`config.mk`:
```
export PLATFORM = ihp-sg13g2
export DESIGN_NAME = serial_recv
export DESIGN_NICKNAME = d
export VERILOG_FILES = /design/src/rtl/serial_link_pkg.sv /design/src/rtl/rx_sync.sv /design/src/rtl/serial_recv.sv
export SDC_FILE = /design/constraint.sdc
export NUM_CORES = 1
export LEC_CHECK = 0
export BUFFER_PORTS_ARGS = -buffer_cell sg13g2_buf_2
export CAP_MARGIN = 20
export CELL_PAD_IN_SITES_DETAIL_PLACEMENT = 2
export CELL_PAD_IN_SITES_GLOBAL_PLACEMENT = 2
export CORE_MARGIN = 20
export CORE_UTILIZATION = 40
export CTS_CLUSTER_SIZE = 7
export DETAILED_ROUTE_END_ITERATION = 7
export PLACE_DENSITY = 0.92
export SLEW_MARGIN = 20
export SYNTH_ARGS = -nofsm -noshare
export SYNTH_HDL_FRONTEND = slang
export SYNTH_SLANG_ARGS = --single-unit
```
`constraint.sdc`:
```
create_clock -name clk -period 2 [get_ports clk]
set_input_delay 0.2 -clock clk [delete_from_list [all_inputs] [get_ports clk]]
set_output_delay 0.2 -clock clk [all_outputs]
set_load 0.02 [all_outputs]
```
`src/rtl/serial_link_pkg.sv`:
```
// Shared constants and types for the board-to-board serial status link.
package serial_link_pkg;

  localparam int unsigned WORD_W = 21;

  localparam logic [4:0] TYPE_FRE   = 5'b00010;
  localparam logic [4:0] TYPE_VOLT  = 5'b00001;
  localparam logic [4:0] TYPE_STATE = 5'b00100;
  localparam logic [4:0] TYPE_FAULT = 5'b00101;

  localparam logic [15:0] FAULT_PAYLOAD = 16'hE5E5;

  typedef enum logic [2:0] {
    StIdle,
    StData,
    StParity,
    StStop,
    StDone
  } rx_state_e;

endpackage

```
`src/rtl/rx_sync.sv`:
```
// Two-flop synchronizer for the asynchronous line plus a falling-edge detector.
module rx_sync (
  input  logic clk,
  input  logic rst,
  input  logic rxd,
  output logic rxd_s,
  output logic fall
);

  logic meta_q, sync_q, prev_q;

  // Flops reset high so the idle line never produces a spurious edge.
  always_ff @(posedge clk) begin
    if (rst) begin
      meta_q <= 1'b1;
      sync_q <= 1'b1;
      prev_q <= 1'b1;
    end else begin
      meta_q <= rxd;
      sync_q <= meta_q;
      prev_q <= sync_q;
    end
  end

  assign rxd_s = sync_q;
  assign fall  = prev_q & ~sync_q;

endmodule

```
`src/rtl/serial_recv.sv`:
```
// Receive side of the serial status link: frames, checks and de-duplicates
// repeated words, publishing data after two matching copies.
module serial_recv
  import serial_link_pkg::*;
#(
  parameter int unsigned CLKS_PER_BIT = 8,
  parameter int unsigned SAMPLE_PT    = 4,
  parameter int unsigned REPEAT_TMO   = 64
) (
  input  logic        clk,
  input  logic        rst,
  input  logic        rxd,
  input  logic        fault_clr,
  output logic [15:0] fre_data,
  output logic [15:0] volt,
  output logic [15:0] state,
  output logic        fre_vld,
  output logic        volt_vld,
  output logic        state_vld,
  output logic        fault_det,
  output logic        fault_flag,
  output logic        parity_err,
  output logic        frame_err,
  output logic        type_err
);

  localparam int unsigned CntW = $clog2(CLKS_PER_BIT + SAMPLE_PT + 1);
  localparam int unsigned GapW = $clog2(REPEAT_TMO + 1);

  logic rxd_s, fall;

  rx_sync u_rx_sync (
    .clk   (clk),
    .rst   (rst),
    .rxd   (rxd),
    .rxd_s (rxd_s),
    .fall  (fall)
  );

  rx_state_e         state_q;
  logic [CntW-1:0]   cell_cnt_q;
  logic [4:0]        bit_cnt_q;
  logic [WORD_W-1:0] shift_q;
  logic              par_q;
  logic [WORD_W-1:0] last_word_q;
  logic              published_q;
  logic [GapW-1:0]   gap_q;

  logic [4:0]  word_type;
  logic [15:0] payload;
  logic        par_ok, is_fault, type_ok, match;

  assign word_type = shift_q[20:16];
  assign payload   = shift_q[15:0];
  assign par_ok    = ^{shift_q, par_q};
  assign is_fault  = (word_type == TYPE_FAULT) && (payload == FAULT_PAYLOAD);
  assign type_ok   = is_fault || (word_type == TYPE_FRE) || (word_type == TYPE_VOLT) ||
                     (word_type == TYPE_STATE);
  assign match     = (gap_q != '0) && (shift_q == last_word_q);

  // Framing FSM, repeat tracker and registered outputs.
  always_ff @(posedge clk) begin
    if (rst) begin
      state_q     <= StIdle;
      cell_cnt_q  <= '0;
      bit_cnt_q   <= '0;
      shift_q     <= '0;
      par_q       <= 1'b0;
      last_word_q <= '0;
      published_q <= 1'b0;
      gap_q       <= '0;
      fre_data    <= '0;
      volt        <= '0;
      state       <= '0;
      fre_vld     <= 1'b0;
      volt_vld    <= 1'b0;
      state_vld   <= 1'b0;
      fault_det   <= 1'b0;
      fault_flag  <= 1'b0;
      parity_err  <= 1'b0;
      frame_err   <= 1'b0;
      type_err    <= 1'b0;
    end else begin
      fre_vld    <= 1'b0;
      volt_vld   <= 1'b0;
      state_vld  <= 1'b0;
      fault_det  <= 1'b0;
      parity_err <= 1'b0;
      frame_err  <= 1'b0;
      type_err   <= 1'b0;
      if (fault_clr) fault_flag <= 1'b0;

      // The gap timer only runs while the line is idle, so it measures the
      // time until the next copy starts rather than until it completes.
      if (state_q == StIdle && gap_q != '0) begin
        gap_q <= gap_q - 1'b1;
        if (gap_q == GapW'(1)) begin
          last_word_q <= '0;
          published_q <= 1'b0;
        end
      end

      if (state_q != StIdle && cell_cnt_q != '0) cell_cnt_q <= cell_cnt_q - 1'b1;

      case (state_q)
        StIdle: begin
          if (fall) begin
            cell_cnt_q <= CntW'(SAMPLE_PT - 1);
            bit_cnt_q  <= '0;
            state_q    <= StData;
          end
        end
        StData: begin
          if (cell_cnt_q == '0) begin
            cell_cnt_q <= CntW'(CLKS_PER_BIT - 1);
            shift_q    <= {shift_q[WORD_W-2:0], rxd_s};
            bit_cnt_q  <= bit_cnt_q + 1'b1;
            if (bit_cnt_q == '0 && rxd_s) state_q <= StIdle;
            else if (bit_cnt_q == 5'(WORD_W - 1)) state_q <= StParity;
          end
        end
        StParity: begin
          if (cell_cnt_q == '0) begin
            cell_cnt_q <= CntW'(CLKS_PER_BIT - 1);
            par_q      <= rxd_s;
            state_q    <= StStop;
          end
        end
        StStop: begin
          if (cell_cnt_q == '0) begin
            if (!rxd_s) begin
              frame_err <= 1'b1;
              state_q   <= StIdle;
            end else begin
              state_q   <= StDone;
            end
          end
        end
        StDone: begin
          state_q <= StIdle;
          if (!par_ok) begin
            parity_err <= 1'b1;
          end else if (!type_ok) begin
            type_err <= 1'b1;
          end else begin
            gap_q <= GapW'(REPEAT_TMO);
            if (is_fault) begin
              // Faults act on the first copy; later copies of the burst are absorbed.
              if (!(match && published_q)) begin
                fault_det  <= 1'b1;
                fault_flag <= 1'b1;
              end
              last_word_q <= shift_q;
              published_q <= 1'b1;
            end else if (match) begin
              if (!published_q) begin
                unique case (word_type)
                  TYPE_FRE:   begin fre_data <= payload; fre_vld   <= 1'b1; end
                  TYPE_VOLT:  begin volt     <= payload; volt_vld  <= 1'b1; end
                  default:    begin state    <= payload; state_vld <= 1'b1; end
                endcase
              end
              published_q <= 1'b1;
            end else begin
              last_word_q <= shift_q;
              published_q <= 1'b0;
            end
          end
        end
        default: state_q <= StIdle;
      endcase
    end
  end

endmodule

```
`ihp-sg13g2_excerpts/config.mk`:
```
# From ihp-sg13g2/config.mk (excerpt)
# The design's config.mk overrides what is set with ?=.
export DONT_USE_CELLS += \
sg13g2_lgcp_1 \
sg13g2_sighold \
sg13g2_slgcp_1 \
sg13g2_dfrbp_2
export CORE_MARGIN ?= 17.5
export PLACE_DENSITY ?= 0.65
export MIN_ROUTING_LAYER    ?= Metal2
export MAX_ROUTING_LAYER    ?= Metal5
```
`ihp-sg13g2_excerpts/tech.lef`:
```
# From ihp-sg13g2/lef/sg13g2_tech.lef (excerpt)
LAYER Metal1
  TYPE ROUTING ;
  DIRECTION HORIZONTAL ;
  PITCH 0.42 ;
  WIDTH 0.16 ;
END Metal1
LAYER Metal2
  TYPE ROUTING ;
  DIRECTION VERTICAL ;
  PITCH 0.48 ;
  WIDTH 0.20 ;
END Metal2
LAYER Metal3
  TYPE ROUTING ;
  DIRECTION HORIZONTAL ;
  PITCH 0.42 ;
  WIDTH 0.20 ;
END Metal3
LAYER Metal4
  TYPE ROUTING ;
  DIRECTION VERTICAL ;
  PITCH 0.48 ;
  WIDTH 0.20 ;
END Metal4
LAYER Metal5
  TYPE ROUTING ;
  DIRECTION HORIZONTAL ;
  PITCH 0.42 ;
  WIDTH 0.20 ;
END Metal5
# From ihp-sg13g2/lef/sg13g2_stdcell.lef (excerpt)
SITE CoreSite
  CLASS CORE ;
  SIZE 0.48 BY 3.78 ;
END CoreSite
```
`ihp-sg13g2_excerpts/setRC.tcl`:
```
# From ihp-sg13g2/setRC.tcl (excerpt)
# Resistance in kohm and capacitance in pF, per um of wire. Final timing uses extracted values instead.
set_layer_rc -layer Metal2 -resistance 2.53519E-03 -capacitance 1.69121E-04
set_layer_rc -layer Metal3 -resistance 1.54329E-03 -capacitance 1.82832E-04
set_layer_rc -layer Metal4 -resistance 6.31424E-04 -capacitance 1.66454E-04
set_layer_rc -layer Metal5 -resistance 6.84051E-04 -capacitance 8.57431E-05
set_wire_rc -signal -resistance 2.07259E-03 -capacitance 1.73072E-04
set_wire_rc -clock -resistance 2.48603E-03 -capacitance 1.44812E-04
```
`ihp-sg13g2_excerpts/cells.lib`:
```
/* An excerpt, not the whole library; the values are those that the flow read. It holds, for a
   selection of cell families, the type with the most total area after synthesis of the first run.
   Some cells of the worst setup path after synthesis of the first run are included. Some of that
   path's arcs have their delay table, with only the index points near the path's slews and loads.
   Other cells, attributes and tables are omitted. */
/* ihp-sg13g2/lib/sg13g2_stdcell_typ_1p20V_25C.lib */
library (sg13g2_stdcell_typ_1p20V_25C) {
  delay_model : table_lookup;
  capacitive_load_unit (1,pf);
  leakage_power_unit : "1pW";
  time_unit : "1ns";
  voltage_unit : "1V";
  input_threshold_pct_fall : 50;
  input_threshold_pct_rise : 50;
  nom_temperature : 25;
  nom_voltage : 1.2;
  output_threshold_pct_fall : 50;
  output_threshold_pct_rise : 50;
  slew_lower_threshold_pct_fall : 20;
  slew_lower_threshold_pct_rise : 20;
  slew_upper_threshold_pct_fall : 80;
  slew_upper_threshold_pct_rise : 80;
  operating_conditions (sg13g2_stdcell_typ_1p20V_25C) {
    process : 1;
    temperature : 25;
    voltage : 1.2;
  }
  lu_table_template (TIMING_DELAY_7x7ds1) {
    variable_1 : input_net_transition;
    variable_2 : total_output_net_capacitance;
  }
  cell (sg13g2_a21oi_1) {
    area : 9.072;
    cell_leakage_power : 114.477;
    pin (Y) {
      direction : "output";
      function : "!((A1*A2)+B1)";
    }
    pin (A1) {
      direction : "input";
      capacitance : 0.00301392;
    }
    pin (A2) {
      direction : "input";
      capacitance : 0.00304949;
    }
    pin (B1) {
      direction : "input";
      capacitance : 0.00287829;
    }
  }
  cell (sg13g2_buf_4) {
    area : 14.5152;
    pin (X) {
      direction : "output";
      function : "A";
      timing () {
        related_pin : "A";
        timing_sense : positive_unate;
        timing_type : combinational;
        cell_rise (TIMING_DELAY_7x7ds1) {
          index_1 ("0.0186, 0.0966, 0.174");
          index_2 ("0.001, 0.0936");
          values ( \
            "0.0708627, 0.146472", \
            "0.112562, 0.189354", \
            "0.142069, 0.221334" \
          );
        }
      }
    }
    pin (A) {
      direction : "input";
      capacitance : 0.00370215;
    }
  }
  cell (sg13g2_dfrbpq_1) {
    area : 48.9888;
    cell_leakage_power : 510.516;
    pin (Q) {
      direction : "output";
      function : "IQ";
    }
    pin (CLK) {
      direction : "input";
      capacitance : 0.00276968;
    }
    pin (D) {
      direction : "input";
      capacitance : 0.00141962;
    }
    pin (RESET_B) {
      direction : "input";
      capacitance : 0.00508666;
    }
    ff (IQ,IQN) {
      clear : "RESET_B'";
      clocked_on : "CLK";
      next_state : "D";
    }
  }
  cell (sg13g2_nand3_1) {
    area : 9.072;
    cell_leakage_power : 87.1848;
    pin (Y) {
      direction : "output";
      function : "!(A*B*C)";
    }
    pin (A) {
      direction : "input";
      capacitance : 0.00287977;
    }
    pin (B) {
      direction : "input";
      capacitance : 0.00300949;
    }
    pin (C) {
      direction : "input";
      capacitance : 0.00297917;
    }
  }
  cell (sg13g2_nand4_1) {
    area : 10.8864;
    pin (Y) {
      direction : "output";
      function : "!(A*B*C*D)";
      timing () {
        related_pin : "D";
        timing_sense : negative_unate;
        timing_type : combinational;
        cell_fall (TIMING_DELAY_7x7ds1) {
          index_1 ("0.0186, 0.0966");
          index_2 ("0.001, 0.0234");
          values ( \
            "0.0829563, 0.26089", \
            "0.108794, 0.289985" \
          );
        }
      }
    }
    pin (A) {
      direction : "input";
      capacitance : 0.00287103;
    }
    pin (B) {
      direction : "input";
      capacitance : 0.00301034;
    }
    pin (C) {
      direction : "input";
      capacitance : 0.00302907;
    }
    pin (D) {
      direction : "input";
      capacitance : 0.00299934;
    }
  }
  cell (sg13g2_nor2b_1) {
    area : 9.072;
    pin (Y) {
      direction : "output";
      function : "!(A+!B_N)";
      timing () {
        related_pin : "B_N";
        timing_sense : positive_unate;
        timing_type : combinational;
        cell_rise (TIMING_DELAY_7x7ds1) {
          index_1 ("0.0186, 0.0966, 0.174");
          index_2 ("0.001, 0.0234");
          values ( \
            "0.0718906, 0.203199", \
            "0.105429, 0.236985", \
            "0.126989, 0.258726" \
          );
        }
      }
    }
    pin (A) {
      direction : "input";
      capacitance : 0.00292348;
    }
    pin (B_N) {
      direction : "input";
      capacitance : 0.00226593;
    }
  }
  cell (sg13g2_or4_1) {
    area : 14.5152;
    pin (X) {
      direction : "output";
      function : "(A+B+C+D)";
      timing () {
        related_pin : "C";
        timing_sense : positive_unate;
        timing_type : combinational;
        cell_fall (TIMING_DELAY_7x7ds1) {
          index_1 ("0.0966, 0.174, 0.3294");
          index_2 ("0.001, 0.0234");
          values ( \
            "0.191865, 0.279143", \
            "0.213231, 0.301363", \
            "0.247228, 0.338341" \
          );
        }
      }
    }
    pin (A) {
      direction : "input";
      capacitance : 0.00258785;
    }
    pin (B) {
      direction : "input";
      capacitance : 0.00249715;
    }
    pin (C) {
      direction : "input";
      capacitance : 0.00246439;
    }
    pin (D) {
      direction : "input";
      capacitance : 0.00238229;
    }
  }
}
```
; The excerpt's cells in the synthesized netlist of the first run
[synth_cell_usage]
columns = cell_type, n, area_um2
row1 = dfrbpq_1, 122, 5976.6
row2 = a21oi_1, 100, 907.2
row3 = nand3_1, 75, 680.4
row4 = buf_4, 20, 290.3
row5 = nand4_1, 7, 76.2
row6 = nor2b_1, 6, 54.4
row7 = or4_1, 3, 43.5
row8 = other types (24), 376, 3597.9
row9 = all cells, 709, 11626.6

; Cell delays on the worst setup path before layout of the first run
; No wires, ideal clock.
[synth_launch]
kind = register to register
launch_clock_arrival_ns = 0.0000
[synth_arcs]
columns = cell_type, arc, edges, input_transition_ns, load_cap_pF, arc_delay_ns
row1 = dfrbpq_1, CLK -> Q, rise -> rise, 0.0000, 0.0039, 0.1557
row2 = buf_4, A -> X, rise -> rise, 0.0281, 0.0316, 0.1010
row3 = nor2b_1, B_N -> Y, rise -> rise, 0.0484, 0.0062, 0.1153
row4 = nand4_1, D -> Y, rise -> fall, 0.0727, 0.0054, 0.1360
row5 = or4_1, C -> X, fall -> fall, 0.1046, 0.0026, 0.2002
row6 = buf_2, A -> X, fall -> fall, 0.0411, 0.0140, 0.0891
row7 = a221oi_1, B1 -> Y, fall -> rise, 0.0353, 0.0028, 0.1175
row8 = mux2_1, A0 -> X, rise -> rise, 0.1084, 0.0027, 0.1216
row9 = buf_2, A -> X, rise -> rise, 0.0344, 0.0187, 0.0909
row10 = buf_2, A -> X, rise -> rise, 0.0499, 0.0310, 0.1173
row11 = nand3_1, C -> Y, rise -> fall, 0.0740, 0.0030, 0.0879
row12 = a21oi_1, A2 -> Y, fall -> rise, 0.0632, 0.0014, 0.0735
[synth_capture]
arrival_time_ns = 1.4060
t_required_ns = 1.8738
path_slack_ns = 0.4679

==> run metrics, run 1 <==
outcome=finished, violations left; failing checks=max-fanout violations; Diodes inserted=0; CP bufs+invs=4; worst slew pin tran=0.449 ns; Wirelength per Cell=approximately 38 µm; Hold Crit Start=fault_clr; CP max-delay cell=dfrbpq_1; Worst-path clk slew=0.03 ns; Final min period=1.98 ns; IO Count=60; Placement Cell Area=around 0.013 mm²; synthesized cell area=between 0.01 and 0.015 mm²; Pre-antenna DRT Iters=5; Initial DRC Count=549; CP top delay family=buffers and inverters; Tapcells=0; compound-cell area share of the yosys netlist=0.150; die height=210 µm; vias=around 6400; Clock H-tree levels=5; worst path cell trace=buf_2 -> xnor2_1 -> xnor2_1 -> xnor2_1 -> xnor2_1 -> buf_2 -> xor2_1 -> buf_2 -> buf_1 -> o21ai_1 -> a21oi_1; final period utilization=0.992; Max-cap violations=0; remaining global-route overflow=0; dpl cells=911; latest clock arrival within the worst-skew pair=~0.39 ns; Crit path largest cell delay=0.22 ns; ANT nets after route=0; largest net degree at the start of global routing=17; Critical Path Source=shift_q[3]; FP Rows=44; first-pass GRT wire length=55200 µm; Crit path arrival time=~2.2 ns; XOR/XNOR share of the synthesized area=0.0649; Post-Route WL=about 37000 µm; Crit Path Class=reg -> reg; number of I/O port buffers=59; antenna violations before repair=0; Final GP Congestion=roughly 0.49; Most common cell on crit path=xnor2_1; final slew viol count=0; Starting Density=0.411; mux cell area share after synthesis=0.00156; worst path required time=2.23 ns; syn avg cell area=16.4 µm²; FF-to-FF Start=shift_q[3]; Worst Clk Skew=0.0271 ns; fmax=approximately 500 MHz; Tightest Hold Check Type=in -> reg; Post-Synthesis Cells=709; max-fanout violation count=1; largest family of logic cells by synthesized area=simple AND/OR/NAND/NOR gates; crit start category=register; count of final hold-check violations=0; yosys warns=1; vias in the first global route=6757; Finished Layout Cells=978; final worst setup slack=0.0150 ns; post-synthesis sequential area ratio=0.514; CTS buffer count=49; Die Area=roughly 0.044 mm²; nets@finish=between 900 and 1000; post-synth cell types=31; hpwl dp=21900 µm; Setup crit end kind=register; power per cell area=517 mW/mm²; Worst slew margin=0.821; grt Metal3 use=0.154; Vias per Instance=6.59; CTS tree=built; Area Overhead vs Synth=27.6%; clk buf depth=3; CTS sink cnt=122; Simple-Gate Fraction of Synth Area=0.195; FF+latch count, synth=122; area of the core=~0.028 mm²; Metal4 usage=0.00676; Final Instance Area=around 0.015 mm²; fill count=1736; Max IR drop VDD=between 10 and 15 mV; GRT Util Overall=0.111; global routing's busiest layer=Metal2; share of cells above drive strength 1=0.167; Setup Slack @ Placement=between 0.1 and 0.15 ns; CTS root buffer=buf_8; Die W=~210 µm; Pleak=922 nW; drc violations=0; Power, Total=7.67 mW; CP Max Fanout=8; Metal2 global-route usage=0.301; Final setup viols=0
[cells in the mapped netlist]
master / number / area, µm²
dfrbpq_1: 122 / 5980
a21oi_1: 100 / 907
nand2_1: 79 / 573
nand3_1: 75 / 680
o21ai_1: 60 / 544
nor2_1: 35 / 254
buf_1: 33 / 240
xor2_1: 30 / 435
buf_2: 23 / 209
xnor2_1: 22 / 319
buf_4: 20 / 290
a21o_1: 19 / 241
nor3_1: 14 / 127
nor4_1: 10 / 109
inv_1: 9 / 49.0
or2_1: 8 / 72.6
and2_1: 7 / 63.5
nand4_1: 7 / 76.2
nand2b_1: 6 / 54.4
nor2b_1: 6 / 54.4
and3_1: 4 / 50.8
buf_8: 3 / 70.8
nand2_2: 3 / 32.7
nand3b_1: 3 / 38.1
or4_1: 3 / 43.5
a221oi_1: 2 / 29.0
a22oi_1: 2 / 21.7
mux2_1: 1 / 18.1
nor3_2: 1 / 16.3
nor4_2: 1 / 21.8
tiehi: 1 / 7.26
[placed cells by master (no fill, tap or decap), drive strengths merged]
cell         instances
inv                 15
nand2b               6
nor4                11
a21o                19
and3                 4
or4                  3
nor2b                6
nand4                7
buf                219
and2                 7
nand3               75
xnor2               22
o21ai               60
a22oi                2
xor2                30
a21oi              100
dfrbpq             122
dlygate4sd3          2
nor3                15
nand3b               3
a221oi               2
nor2                35
tiehi              122
or2                  8
nand2               82
mux2                 1
[per-layer routing]
| layer | up-vias | wire [µm] |
|---|---|---|
| Metal5 | - | 53 |
| Metal1 | 2921 | - |
| Metal3 | 253 | 14700 |
| Metal2 | 3265 | 20700 |
| Metal4 | 9 | 1850 |
[path summary, 6_finish.rpt]
path                                        end  cells past startpoint  slack, ns
worst max-delay path                   state[6]                     11       0.02
worst min register to register  u_rx_sync.rxd_s                      1       0.28
worst max register to register         state[6]                     11       0.02
worst min-delay path                 fault_flag                      4       0.12
[power breakdown]
part           internal [mW]  switching, mW
combinational          0.229          0.540
sequential              3.39         0.0503
clock                   2.38           1.08
total                   6.00           1.67
[metrics by stage]
step	hold slack [ns]	utilization	setup TNS, ns
after floorplan	0.266	-	0
after global placement	0.269	0.464	0
after detailed placement	0.275	0.464	0
after CTS	0.114	0.520	-0.00402
after global routing	0.0770	0.525	-0.0953
final	0.118	0.525	0
[tightest hold or removal path: cells and delay by family]
family	cells	cell delay, ns
AOI/OAI and AO/OA	1	0.06
buffers and inverters	1	0.05
and+or+nand+nor	2	0.15
[sequential cells by signal, indices dropped and copies added (netlist names), 3 cells and up]
name,flops
bit_cnt_q,5
cell_cnt_q,4
state,16
shift_q,21
state_q,3
gap_q,7
fre_data,16
last_word_q,21
volt,16
[kinds of logic after synthesis]
family / after synthesis
AO/OA/AOI/OAI: 183
XOR/XNOR: 52
buffers and inverters: 88
flip-flops: 122
multiplexers: 1
other: 1
AND/OR/NAND/NOR: 262
[timing repair]
item                                    in CTS  in global routing
hold buffers                                 2                  0
endpoints found under the setup margin      14                 54
setup buffers                                2                  8
hold endpoints to repair                     2                  0
gates resized for setup                      2                 21
pin swaps                                    1                 10
[final cells by class]
cell class,count,area (µm²),area share
Clock buffer,49,1500,0.101
Sequential cell,122,6000,0.404
Clock inverter,6,32.7,0.00220
Tie cell,122,885,0.0597
Multi-Input combinational cell,498,4820,0.325
Inverter,9,49.0,0.00330
Timing Repair Buffer,172,1550,0.105
No activity file was read; power rests on OpenSTA's default activity.
==> run 2, diff against run 1 <==
Settings changed: HOLD_SLACK_MARGIN set to 0.15.
==> run metrics, run 2 (same netlist as run 1, synthesis figures left out) <==
CTS root buffer=buf_8; GRT Util Overall=0.112 (+0.000785); Max-cap violations=0 (unchanged); Area Overhead vs Synth=27.7% (about the same); vias=6713 (+4.1%); CTS sink cnt=122 (unchanged); Hold Path End=last_word_q[20]; first-pass GRT wire length=55500 µm (+0.61%); Net Sw Frac=0.222 (+0.00445); share of cells above drive strength 1=0.164 (-0.00221); Crit path arrival time=2.29 ns (+0.07 ns); Logic pwr share=0.103 (+0.003); CTS buffer count=49 (unchanged); Worst slew margin=0.811 (-0.00934); Finished Layout Cells=979 (+0.10%); Final Instance Area=0.0148 mm² (about the same); FF-to-FF setup slack=-0.04 ns (-0.06 ns); FP Rows=44 (unchanged); Hold Crit Start=last_word_q[20]; register area=0.00599 mm² (about the same); Die W=210 µm (unchanged); area of the core=0.0283 mm² (unchanged); Final min period=2.04 ns (+0.0578 ns); clk buf depth=3 (unchanged); setup TNS=-0.112 ns (-0.112 ns); Final setup viols=4 (+4); number of I/O port buffers=59 (unchanged); most common cell after layout, fill and taps aside=tiehi; fill count=1743 (+0.40%); failing checks=max-fanout violations, negative setup slack; Tightest Hold Check Type=reg -> reg; count of final hold-check violations=0 (unchanged); worst slew pin tran=0.473 ns (+0.0234 ns); vias in the first global route=6760 (+0.044%); P_sw=1.72 mW (+2.7%); CTS tree=built; Util after Layout=0.525 (about the same); Die Area=0.0443 mm² (unchanged); CP bufs+invs=5 (+1); Post-Route WL=39800 µm (+6.7%); Crit Path Class=reg -> reg; clock power share=0.451 (about the same); dpl cells=911 (unchanged); fmax=490 MHz (-2.8%); remaining global-route overflow=0 (unchanged); largest net degree at the start of global routing=17 (unchanged); Pleak=919 nW (-0.26%); worst flop-to-flop path endpoint=last_word_q[19]; antenna violations before repair=0 (unchanged); Diodes inserted=0 (unchanged); top flop regs=last_word_q x21, shift_q x21; CP top delay family=XOR/XNOR gates; Pre-antenna DRT Iters=4 (-1); Most common cell on crit path=xnor2_1; Max IR drop VDD=16.4 mV (+16%); FF-to-FF Start=shift_q[5]; multi-input logic area=0.00481 mm² (-0.19%); Setup crit end kind=register; cell depth of the worst hold path=1 (-3); Placement Cell Area=0.0131 mm² (unchanged); IO Count=60 (unchanged); CP Max Fanout=8 (unchanged); Starting Density=0.411 (unchanged); nets@finish=979 (+0.10%); worst path cell trace=xnor2_1 -> xnor2_1 -> xnor2_1 -> xnor2_1 -> buf_2 -> buf_1 -> mux2_2 -> buf_1 -> buf_2 -> buf_1 -> nor2_1 -> and3_1; most frequent cells in the layout=tiehi (122), dfrbpq_1 (112), a21oi_1 (100); worst r2r path cells=12 (+1); Power, Total=7.72 mW (+0.62%); final worst setup slack=-0.0427 ns (-0.0578 ns); worst path required time=2.25 ns (+0.02 ns); Initial DRC Count=506 (-7.8%); Tapcells=0 (unchanged); outcome=finished, violations left; max-fanout violation count=1 (unchanged); ANT nets after route=0 (unchanged); Setup Slack @ Placement=0.103 ns (unchanged); CP max-delay cell=dfrbpq_1; Worst Clk Skew=0.0124 ns (-0.0147 ns); power per cell area=520 mW/mm² (+0.60%); Final GP Congestion=0.493 (unchanged); drc violations=0 (unchanged); Wirelength per Cell=40.7 µm (+6.6%); die height=210 µm (unchanged); cell-internal power=6.00 mW (about the same); latest clock arrival within the worst-skew pair=0.38 ns (about the same); final slew viol count=0 (unchanged); hpwl dp=21900 µm (unchanged); crit start category=register; Worst-path clk slew=0.03 ns (about the same); Vias per Instance=6.86 (+4.0%); final period utilization=1.02 (+0.0289); Crit path largest cell delay=0.34 ns (+0.12 ns); Clock H-tree levels=5 (unchanged); Seq pwr share=0.446 (-0.002); hold_ws=0.287 ns (+0.169 ns)
-- run 2: cell types whose count changed in the layout (fill, tap and decap cells not counted) --
cell           previous run  this run
buf_2                    80        83
and2_1                    5         7
dfrbpq_2                 11        10
buf_1                    79        76
buf_8                    40        39
a21oi_2                   1         0
dfrbpq_1                111       112
dlygate4sd3_1             2         4
a21oi_1                  99       100
and2_2                    2         0
-- run 2: how the worst max path moves through the flow --
stage,start,to,slack [ns],depth (start not counted)
3_5_place_dp,shift_q[16],last_word_q[15],0.10,9
3_3_place_gp,shift_q[18],last_word_q[6],0.18,9
6_report,shift_q[5],last_word_q[19],-0.04,12
5_1_grt,shift_q[17],last_word_q[8],-0.11,9
2_1_floorplan,shift_q[16],last_word_q[10],0.47,11
4_1_cts,shift_q[11],volt[2],-0.004,9
-- run 2: worst reg2reg max path, delay by kind of cell (launching register included) --
| family | cells | stage delay, ns |
|---|---|---|
| and+or+nand+nor | 2 | 0.26 |
| xor gates and xnor gates | 4 | 0.55 |
| DFF | 1 | 0.34 |
| muxes | 1 | 0.23 |
| buffers and inverters | 5 | 0.55 |
-- run 2: power by group through the flow --
stage / logic [mW] / clock network, mW / registers (mW)
6_report: 0.793 / 3.48 / 3.44
5_1_grt: 0.857 / 3.62 / 3.44
4_1_cts: 0.732 / 3.46 / 3.43
3_5_place_dp: 0.678 / 0 / 3.46
3_3_place_gp: 0.647 / 0 / 3.45
2_1_floorplan: 0.467 / 0 / 3.44
-- run 2: cell type report --
type | instances | share of cell area
Clock buffer | 49 | 0.101
Clock inverter | 6 | 0.00220
Inverter | 9 | 0.00330
Multi-Input combinational cell | 498 | 0.324
Sequential cell | 122 | 0.404
Tie cell | 122 | 0.0597
Timing Repair Buffer | 173 | 0.106
-- run 2: routing by layer --
metal | wire [µm] | track usage
Metal2 | 22100 | 0.303
Metal3 | 15400 | 0.156
Metal4 | 2210 | 0.00656
Metal5 | 78 | 0
-- run 2: what timing repair did --
action	in CTS	in global routing
hold buffers	4	0
setup buffers	2	7
setup endpoints to repair	14	71
resized for setup	2	19
hold endpoints to repair	4	0
pin swaps	1	10
